<file path="src/rtl/apb2axi_pkg.sv">
// Shared definitions for the APB4 to AXI4-Lite bridge: FSM states and
// AXI response codes.
package apb2axi_pkg;

    typedef enum logic [2:0] {
        IDLE     = 3'd0,
        W_REQ    = 3'd1,
        W_RESP   = 3'd2,
        R_REQ    = 3'd3,
        R_RESP   = 3'd4,
        COMPLETE = 3'd5
    } state_t;

    localparam logic [1:0] OKAY   = 2'b00;
    localparam logic [1:0] EXOKAY = 2'b01;
    localparam logic [1:0] SLVERR = 2'b10;
    localparam logic [1:0] DECERR = 2'b11;

    // OKAY and EXOKAY are success; SLVERR and DECERR are reported as errors.
    function automatic logic resp_is_err(input logic [1:0] resp);
        return (resp == SLVERR) || (resp == DECERR);
    endfunction

endpackage

</file>
<file path="src/rtl/apb2axi_lite_bridge.sv">
// APB4 slave to AXI4-Lite master bridge. Each APB transfer is turned into
// exactly one AXI4-Lite write or read; PREADY is withheld until the AXI
// response has returned. All outputs are registered.
module apb2axi_lite_bridge
    import apb2axi_pkg::*;
#(
    parameter  int ADDR_W      = 32,
    parameter  int DATA_W      = 32,
    parameter  int ALIGN_CHECK = 1,
    localparam int STRB_W      = DATA_W / 8
) (
    input  logic              PCLK,
    input  logic              PRESETn,
    // APB slave side
    input  logic [ADDR_W-1:0] PADDR,
    input  logic [DATA_W-1:0] PWDATA,
    input  logic [STRB_W-1:0] PSTRB,
    input  logic [2:0]        PPROT,
    input  logic              PWRITE,
    input  logic              PSEL,
    input  logic              PENABLE,
    output logic [DATA_W-1:0] PRDATA,
    output logic              PREADY,
    output logic              PSLVERR,
    // AXI4-Lite write address channel
    output logic [ADDR_W-1:0] AWADDR,
    output logic [2:0]        AWPROT,
    output logic              AWVALID,
    input  logic              AWREADY,
    // AXI4-Lite write data channel
    output logic [DATA_W-1:0] WDATA,
    output logic [STRB_W-1:0] WSTRB,
    output logic              WVALID,
    input  logic              WREADY,
    // AXI4-Lite write response channel
    input  logic [1:0]        BRESP,
    input  logic              BVALID,
    output logic              BREADY,
    // AXI4-Lite read address channel
    output logic [ADDR_W-1:0] ARADDR,
    output logic [2:0]        ARPROT,
    output logic              ARVALID,
    input  logic              ARREADY,
    // AXI4-Lite read data channel
    input  logic [DATA_W-1:0] RDATA,
    input  logic [1:0]        RRESP,
    input  logic              RVALID,
    output logic              RREADY
);

    localparam int LSB_W = $clog2(STRB_W);

    state_t state_q;

    logic setup;
    logic misaligned;
    logic aw_fin;
    logic w_fin;

    // Setup phase decode, alignment test and per-channel write completion.
    // A channel counts as finished once its VALID has already dropped or
    // its handshake happens on this edge, so AW and W may finish in any order.
    always_comb begin
        setup      = PSEL && !PENABLE;
        misaligned = (ALIGN_CHECK != 0) && (PADDR[LSB_W-1:0] != '0);
        aw_fin     = !AWVALID || AWREADY;
        w_fin      = !WVALID  || WREADY;
    end

    // Transfer sequencing: owns the state and every handshake/response output.
    always_ff @(posedge PCLK or negedge PRESETn) begin
        if (!PRESETn) begin
            state_q <= IDLE;
            AWVALID <= 1'b0;
            WVALID  <= 1'b0;
            BREADY  <= 1'b0;
            ARVALID <= 1'b0;
            RREADY  <= 1'b0;
            PREADY  <= 1'b0;
            PSLVERR <= 1'b0;
        end else begin
            PREADY  <= 1'b0;
            PSLVERR <= 1'b0;
            case (state_q)
                IDLE: begin
                    if (setup) begin
                        if (misaligned) begin
                            state_q <= COMPLETE;
                            PREADY  <= 1'b1;
                            PSLVERR <= 1'b1;
                        end else if (PWRITE) begin
                            state_q <= W_REQ;
                            AWVALID <= 1'b1;
                            WVALID  <= 1'b1;
                        end else begin
                            state_q <= R_REQ;
                            ARVALID <= 1'b1;
                        end
                    end
                end
                W_REQ: begin
                    if (AWREADY) AWVALID <= 1'b0;
                    if (WREADY)  WVALID  <= 1'b0;
                    if (aw_fin && w_fin) begin
                        state_q <= W_RESP;
                        BREADY  <= 1'b1;
                    end
                end
                W_RESP: begin
                    if (BVALID) begin
                        state_q <= COMPLETE;
                        BREADY  <= 1'b0;
                        PREADY  <= 1'b1;
                        PSLVERR <= resp_is_err(BRESP);
                    end
                end
                R_REQ: begin
                    if (ARREADY) begin
                        state_q <= R_RESP;
                        ARVALID <= 1'b0;
                        RREADY  <= 1'b1;
                    end
                end
                R_RESP: begin
                    if (RVALID) begin
                        state_q <= COMPLETE;
                        RREADY  <= 1'b0;
                        PREADY  <= 1'b1;
                        PSLVERR <= resp_is_err(RRESP);
                    end
                end
                COMPLETE: begin
                    state_q <= IDLE;
                end
                default: begin
                    state_q <= IDLE;
                end
            endcase
        end
    end

    // Capture the APB request in the setup phase; held for the whole transfer.
    always_ff @(posedge PCLK or negedge PRESETn) begin
        if (!PRESETn) begin
            AWADDR <= '0;
            AWPROT <= '0;
            WDATA  <= '0;
            WSTRB  <= '0;
            ARADDR <= '0;
            ARPROT <= '0;
        end else if (state_q == IDLE && setup) begin
            AWADDR <= PADDR;
            AWPROT <= PPROT;
            WDATA  <= PWDATA;
            WSTRB  <= PSTRB;
            ARADDR <= PADDR;
            ARPROT <= PPROT;
        end
    end

    // Read data changes only on an R handshake and holds otherwise.
    always_ff @(posedge PCLK or negedge PRESETn) begin
        if (!PRESETn) begin
            PRDATA <= '0;
        end else if (state_q == R_RESP && RVALID && RREADY) begin
            PRDATA <= RDATA;
        end
    end

endmodule

</file>
<file path="config.mk">
export PLATFORM = ihp-sg13g2
export DESIGN_NAME = apb2axi_lite_bridge
export DESIGN_NICKNAME = d
export VERILOG_FILES = /design/src/rtl/apb2axi_pkg.sv /design/src/rtl/apb2axi_lite_bridge.sv
export SDC_FILE = /design/constraint.sdc
export NUM_CORES = 1
export LEC_CHECK = 0
export BUFFER_PORTS_ARGS = -buffer_cell sg13g2_buf_2
export CORE_ASPECT_RATIO = 2
export CORE_UTILIZATION = 47
export CTS_BUF_LIST = sg13g2_buf_4 sg13g2_buf_8 sg13g2_buf_16
export CTS_CLUSTER_DIAMETER = 80
export CTS_CLUSTER_SIZE = 5
export DETAILED_ROUTE_END_ITERATION = 10
export GPL_TIMING_DRIVEN = 0
export PLACE_DENSITY_LB_ADDON = 0.08
export SLEW_MARGIN = 15
export SYNTH_ARGS = -nofsm -noshare
export SYNTH_HDL_FRONTEND = slang
export SYNTH_SLANG_ARGS = --single-unit
</file>
<file path="constraint.sdc">
create_clock -name PCLK -period 1.2 [get_ports PCLK]
set_clock_uncertainty 0.15 [all_clocks]
set_input_delay 0.06 -clock PCLK [delete_from_list [all_inputs] [get_ports PCLK]]
set_output_delay 0.06 -clock PCLK [all_outputs]
set_load 0.05 [all_outputs]
</file>
==> results of run 1 <==
## logic make-up (layout without fill, tap and decap cells)
| group | Yosys count | in the layout | share of synthesized area (%) |
|---|---|---|---|
| buffers and inverters | 53 | 536 | 6.436 |
| flip-flops | 113 | 113 | 65.67 |
| AO/OA/AOI/OAI | 18 | 18 | 1.958 |
| multiplexers | 104 | 104 | 22.38 |
| AND/OR/NAND/NOR | 35 | 35 | 3.551 |
## how the worst max path moves through the flow
stage / end / slack (ns) / cells after the start / from
floorplan: PRDATA[10] / 0.08 / 5 / state_q[0]
global placement: WDATA[5] / -0.62 / 1 / PRESETn
detailed placement: WDATA[0] / -0.59 / 6 / state_q[2]
CTS: ARADDR[17] / 0.01 / 6 / state_q[1]
global route: PRDATA[29] / -0.06 / 6 / state_q[0]
finish: PRDATA[0] / 0.01 / 6 / state_q[1]
## registers in the layout (all words and copies together) (netlist names)
signal   flops
WSTRB        4
AWVALID      1
BREADY       1
WDATA       32
state_q      3
ARADDR      32
PRDATA      32
RREADY       1
PREADY       1
ARVALID      1
WVALID       1
PSLVERR      1
ARPROT       3
## routing by layer
layer / track usage, % / vias up / part of all wire [%]
Metal5: 0 / - / 0
Metal4: 0.2236 / 0 / 2.3
Metal3: 15.79 / 99 / 38
Metal2: 34.39 / 2108 / 59
Metal1: - / 2152 / -
## power by group through the flow
stage | Combinational (uW) | Sequential (uW) | Clock [uW]
3_3_place_gp | 7770 | 8280 | 0
6_report | 8470 | 8360 | 5560
2_1_floorplan | 2660 | 11000 | 0
5_1_grt | 8800 | 8500 | 5800
4_1_cts | 8280 | 8290 | 5520
3_5_place_dp | 7900 | 8300 | 0
## layout by cell type (no fill, tap or decap), types with 2 or more instances in the layout
cell type / count
dfrbpq_1: 110
dlygate4sd3_1: 113
nand2_2: 2
buf_16: 20
nand2b_1: 7
nor2_2: 2
buf_8: 52
o21ai_1: 7
inv_1: 22
nor2_1: 6
buf_1: 66
nand3_1: 5
nand2_1: 6
mux2_1: 104
dfrbpq_2: 3
buf_2: 261
nor2b_1: 3
a21oi_1: 10
## metrics by stage
step	instances	instance area, um2
finish	806	14890
global route	806	14890
CTS	798	14670
detailed placement	612	11000
global placement	582	10780
floorplan	323	8430
## what timing repair did
action                     CTS  global route
setup endpoints to repair  101            63
gates resized for setup     31            18
setup buffers                8             8
hold endpoints to repair   113             3
gates cloned                 0             0
pin swaps                    3             7
hold buffers               114             1
## critical path, delay by kind of cell (launching register included)
kind          cells  cell delay, ns
buf+inv           2            0.19
mux               1            0.16
flops             1            0.20
simple gates      3            0.37
## final cells by class
cell class / instances / area (um2) / share of cell area, %
flip-flops and latches: 113 / 5541 / 37.23
repair buffers: 419 / 4846 / 32.56
multi-input cells: 157 / 2370 / 15.92
clock buffers: 49 / 1504 / 10.10
plain buffers: 46 / 504.4 / 3.389
clock inverters: 15 / 81.65 / 0.5485
inverters: 7 / 38.10 / 0.2560
==> key figures, run 1 <==
Run status
  – Status: complete, but fails checks
  – Failing checks: fanout limit

STA
  – Tmin final: 1.189 ns
  – Actual slew at the worst max-slew pin: 0.2751 ns
  – Fmax: 0.8408 GHz
  – Max-fanout violation count: 1
  – Setup_tns: 0 ns
  – RSZ-0062 raised after global routing: true
  – Final count of hold timing violations: 0
  – Setup Viol. Count Final: 0
  – Final worst slack: 0.01065 ns
  – Pins Over Slew Limit: 0
  – Period utilisation layout: 99.11%
  – Final hold slack: 0.04083 ns
  – Worst slew margin: 89.03%

Place
  – HPWL after detailed placement: 16.90 mm
  – Setup WS pre-CTS: -0.5912 ns
  – Port Buffers: 259
  – Placer Congestion: 0.5934

Clock tree
  – TritonCTS Sinks: 113
  – CTS Root Cell: buf_8
  – Reg clk slew, reported paths: 0.03 ns
  – Htree depth: 5
  – Clock Latency Late Sink: 0.36 ns
  – CTS Buf Count: 49
  – Clock Tree Buf Depth: 3
  – CTS tree: built

Final layout
  – Core Util, Final: 85.42%
  – Layout cell share with drive strength beyond 1: 42.43%
  – Number of diodes: 0
  – NumNets Final: 910
  – Filler cells: 483
  – Area added between synthesis and finish: 76.58%

Yosys
  – Main flop type after synthesis: dfrbpq_1
  – Synth warnings: 1
  – Post-Syn Instances: 323
  – Mapped Avg Cell Area: 26.10 um2
  – Syn_nets: 440
  – Synth top area share: 65.67%
  – Mapped Area: 8430 um2
  – Flops & latches, synth: 113
  – Cell taking the most area after synthesis: dfrbpq_1
  – Dominant cells by area after synthesis: dfrbpq_1 (66%), mux2_1 (22%), buf_1 (3.0%), buf_8 (2.8%), a21oi_1 (1.1%)
  – Synth cell types: 20
  – Cell with the most instances after synthesis: dfrbpq_1
  – Sequential area share after synthesis: 65.67%
  – Post-synth top cells: dfrbpq_1 (113), mux2_1 (104), buf_1 (35)

Critical path
  – Reg2reg path depth: 6
  – CP Launch Type: flop
  – CP max FO: 5
  – Arr. time, crit path: 1.28 ns
  – Worst Path Class, Setup: reg2reg
  – CP endpoint kind: flop
  – Worst EP required: 1.29 ns
  – Slowest cell on crit path: dfrbpq_2
  – Slowest stage delay, CP: 0.20 ns
  – FF-to-FF Start: state_q[1]
  – Cell Chain, Critical Path: or2_1 > nor2_2 > nand2_2 > buf_1 > buf_2 > mux2_1
  – Setup slack, reg-to-reg: 0.01 ns
  – R2r endpoint: PRDATA[0]

Global routing
  – Gr ovfl total: 0
  – Vias in the first global route: 4638
  – Initial antenna violation count: 0
  – First-pass GRT wire length: 37.88 mm
  – Overall Global Routing Usage: 11.98%
  – Largest net degree at the start of global routing: 17

Power and ir drop
  – Switching Power: 7820 uW
  – Net Sw Frac: 34.92%
  – Comb pwr share: 37.8%
  – Clk pwr share: 24.8%
  – PwrDens: 1504 nW/um2
  – Leak: 0.3567 uW
  – Reg power frac: 37.3%
  – Final Power: 22390 uW
  – Pint: 14570 uW
  – Worst VDD drop: 12.85 mV

Die
  – Core area: 17430 um2
  – Die boundary width: 129.7 um
  – Die Ht: 224.4 um
  – IO Pins: 262
  – Site Rows: 49
  – Die area: 29100 um2
  – Tap cells: 0
  – Initial Util: 48.38%

Drt
  – Initial DRT Pass Iterations: 4
  – Routed length on Metal4: 596 um
  – Vias per cell: 5.408
  – Metal2 WL: 15.67 mm
  – Avg WL per Cell: 32.74 um
  – DRC Markers: 0
  – Iter 0 DRT Violations: 259
  – Detailed Route WL: 26.39 mm
  – Metal3 routed WL: 10.12 mm
  – Post-DRT Antenna Nets: 0
  – Via Count: 4359

Worst hold path
  – HP Class: in2async

Flow run
  – Max_cap viols: 0
(Power assumes the default switching activity.)
==> run 2: changes to the inputs <==
- BUFFER_PORTS_ARGS: -buffer_cell sg13g2_buf_2 -> unset
- CORE_UTILIZATION: 47 -> 55
- DONT_BUFFER_PORTS: unset -> 1
- PLACE_DENSITY: unset -> 0.75
- PLACE_DENSITY_LB_ADDON: 0.08 -> unset
==> key figures, run 2 (same netlist as run 1, synthesis figures left out) <==
Power and ir drop
  – Final Power: 21120 uW (-5.7%)
  – Worst VDD drop: 13.55 mV (+5.5%)
  – PwrDens: 1664 nW/um2 (+11%)
  – Leak: 0.3143 uW (-12%)

STA
  – Period utilisation layout: 100.6% (+1.4 points)
  – Final hold slack: -0.3478 ns (-0.3887 ns)
  – Pins Over Slew Limit: 0 (unchanged)
  – Final worst slack: -0.006711 ns (-0.01737 ns)
  – Max-fanout violation count: 1 (unchanged)
  – Actual slew at the worst max-slew pin: 0.2899 ns (+0.01477 ns)
  – Setup Viol. Count Final: 7 (+7)
  – Worst slew margin: 88.44% (-0.59 points)
  – Final count of hold timing violations: 113 (+113)
  – Tmin final: 1.207 ns (+0.01737 ns)
  – Fmax: 0.8287 GHz (-1.4%)
  – Setup_tns: -0.02474 ns (-0.02474 ns)
  – RSZ-0062 raised after global routing: true

Die
  – Die area: 25740 um2 (-12%)
  – Site Rows: 45 (-8.2%)
  – Core area: 14780 um2 (-15%)
  – Tap cells: 0 (unchanged)
  – IO Pins: 262 (unchanged)
  – Initial Util: 57.04% (+8.7 points)
  – Die boundary width: 122.5 um (-5.5%)
  – Die Ht: 210.1 um (-6.4%)

Clock tree
  – Reg clk slew, reported paths: 0.03 ns (about the same)
  – Clock Tree Buf Depth: 3 (unchanged)
  – CTS tree: built
  – Clock Latency Late Sink: 0.36 ns (about the same)
  – CTS Root Cell: buf_8
  – CTS Buf Count: 49 (unchanged)
  – TritonCTS Sinks: 113 (unchanged)
  – Htree depth: 5 (unchanged)

Final layout
  – Most common cell after layout, fill and taps aside: dlygate4sd3_1
  – NumNets Final: 634 (-30%)
  – Core Util, Final: 85.88% (+0.46 points)
  – Layout cell share with drive strength beyond 1: 22.64% (-20 points)
  – Number of diodes: 0 (unchanged)
  – Most frequent cells in the layout: dlygate4sd3_1 (114), dfrbpq_1 (108), mux2_1 (104)
  – Area added between synthesis and finish: 50.56%
  – Fin area: 12690 um2 (-15%)
  – Top flop regs: ARADDR x32, PRDATA x32, WDATA x32

Critical path
  – Worst EP required: 1.29 ns (about the same)
  – Worst path top cell family by delay: simple AND/OR/NAND/NOR gates
  – Slowest stage delay, CP: 0.20 ns (about the same)
  – CP endpoint kind: flop
  – Worst Path Class, Setup: reg2reg
  – Slowest cell on crit path: dfrbpq_2
  – CP Launch Type: flop
  – CP max FO: 8 (+3)
  – WP buf/inv: 2 (unchanged)
  – Cell Chain, Critical Path: or2_1 > nor2_2 > nand2_2 > buf_8 > buf_16 > mux2_1
  – Arr. time, crit path: 1.29 ns (about the same)

Drt
  – Initial DRT Pass Iterations: 4 (unchanged)
  – Detailed Route WL: 24.14 mm (-8.5%)
  – Iter 0 DRT Violations: 300 (+16%)
  – DRC Markers: 0 (unchanged)
  – Post-DRT Antenna Nets: 0 (unchanged)
  – Vias per cell: 6.628 (+23%)
  – Via Count: 3513 (-19%)
  – Avg WL per Cell: 45.54 um (+39%)

Place
  – Area post-placement: 8510 um2 (-23%)
  – Placer Congestion: 0.5970 (+0.61%)
  – HPWL after detailed placement: 13.89 mm (-18%)
  – Port Buffers: 0 (-100%)

Global routing
  – Vias in the first global route: 3477 (-25%)
  – Largest net degree at the start of global routing: 114 (+97)
  – First-pass GRT wire length: 32.43 mm (-14%)
  – Initial antenna violation count: 0 (unchanged)
  – Gr ovfl total: 0 (unchanged)
  – Overall Global Routing Usage: 11.79% (-0.19 points)

Run status
  – Status: complete, but fails checks
  – Failing checks: hold timing, fanout limit, setup timing

Flow run
  – Max_cap viols: 0 (unchanged)

Worst hold path
  – HP Class: in2async
run 2: path summary, 6_finish.rpt:
path	from	end	slack, ns	depth (start not counted)
worst min register to register	RREADY	RREADY	0.27	2
min in group PCLK	PWDATA[12]	WDATA[12]	0.04	2
worst max register to register	state_q[0]	PRDATA[10]	-0.007	6
worst max-delay path	state_q[0]	PRDATA[10]	-0.007	6
max in group asynchronous	PRESETn	WDATA[3]	1.18	0
worst min-delay path	PRESETn	WDATA[14]	-0.35	0
run 2: stage by stage:
step	std cells	setup WS [ns]	hold slack [ns]
4_1_cts	508	0.0007112	-0.3325
3_3_place_gp	323	-0.07404	0.03371
6_report	530	-0.006711	-0.3478
3_5_place_dp	334	-0.5763	0.04056
2_1_floorplan	323	0.08351	0.007008
5_1_grt	530	-0.06660	-0.3579
run 2: final cells by class:
type | count | area (um2)
clock buffers | 49 | 1504
fillers | 321 | 2087
multi-input cells | 157 | 2370
inverters | 7 | 38.10
plain buffers | 46 | 655.0
repair buffers | 143 | 2498
clock inverters | 15 | 81.65
flip-flops and latches | 113 | 5545
run 2: repair_timing:
action / in CTS / in global routing
endpoints found under the setup margin: 116 / 86
gates resized for setup: 50 / 46
hold endpoints to repair: 226 / 127
setup buffers: 9 / 9
pin swaps: 2 / 4
hold buffers: 101 / 13
run 2: report_power, final:
part	total, uW	internal [uW]	switching [uW]
registers	11600	7600	3980
logic	3890	1940	1960
clock network	5650	3980	1670
run 2: layer usage:
metal	routed length, um	vias up	track usage (%)
Metal5	0	-	0
Metal4	1145	0	0.5396
Metal3	9306	129	15.71
Metal2	13690	1793	33.27
Metal1	-	1591	-
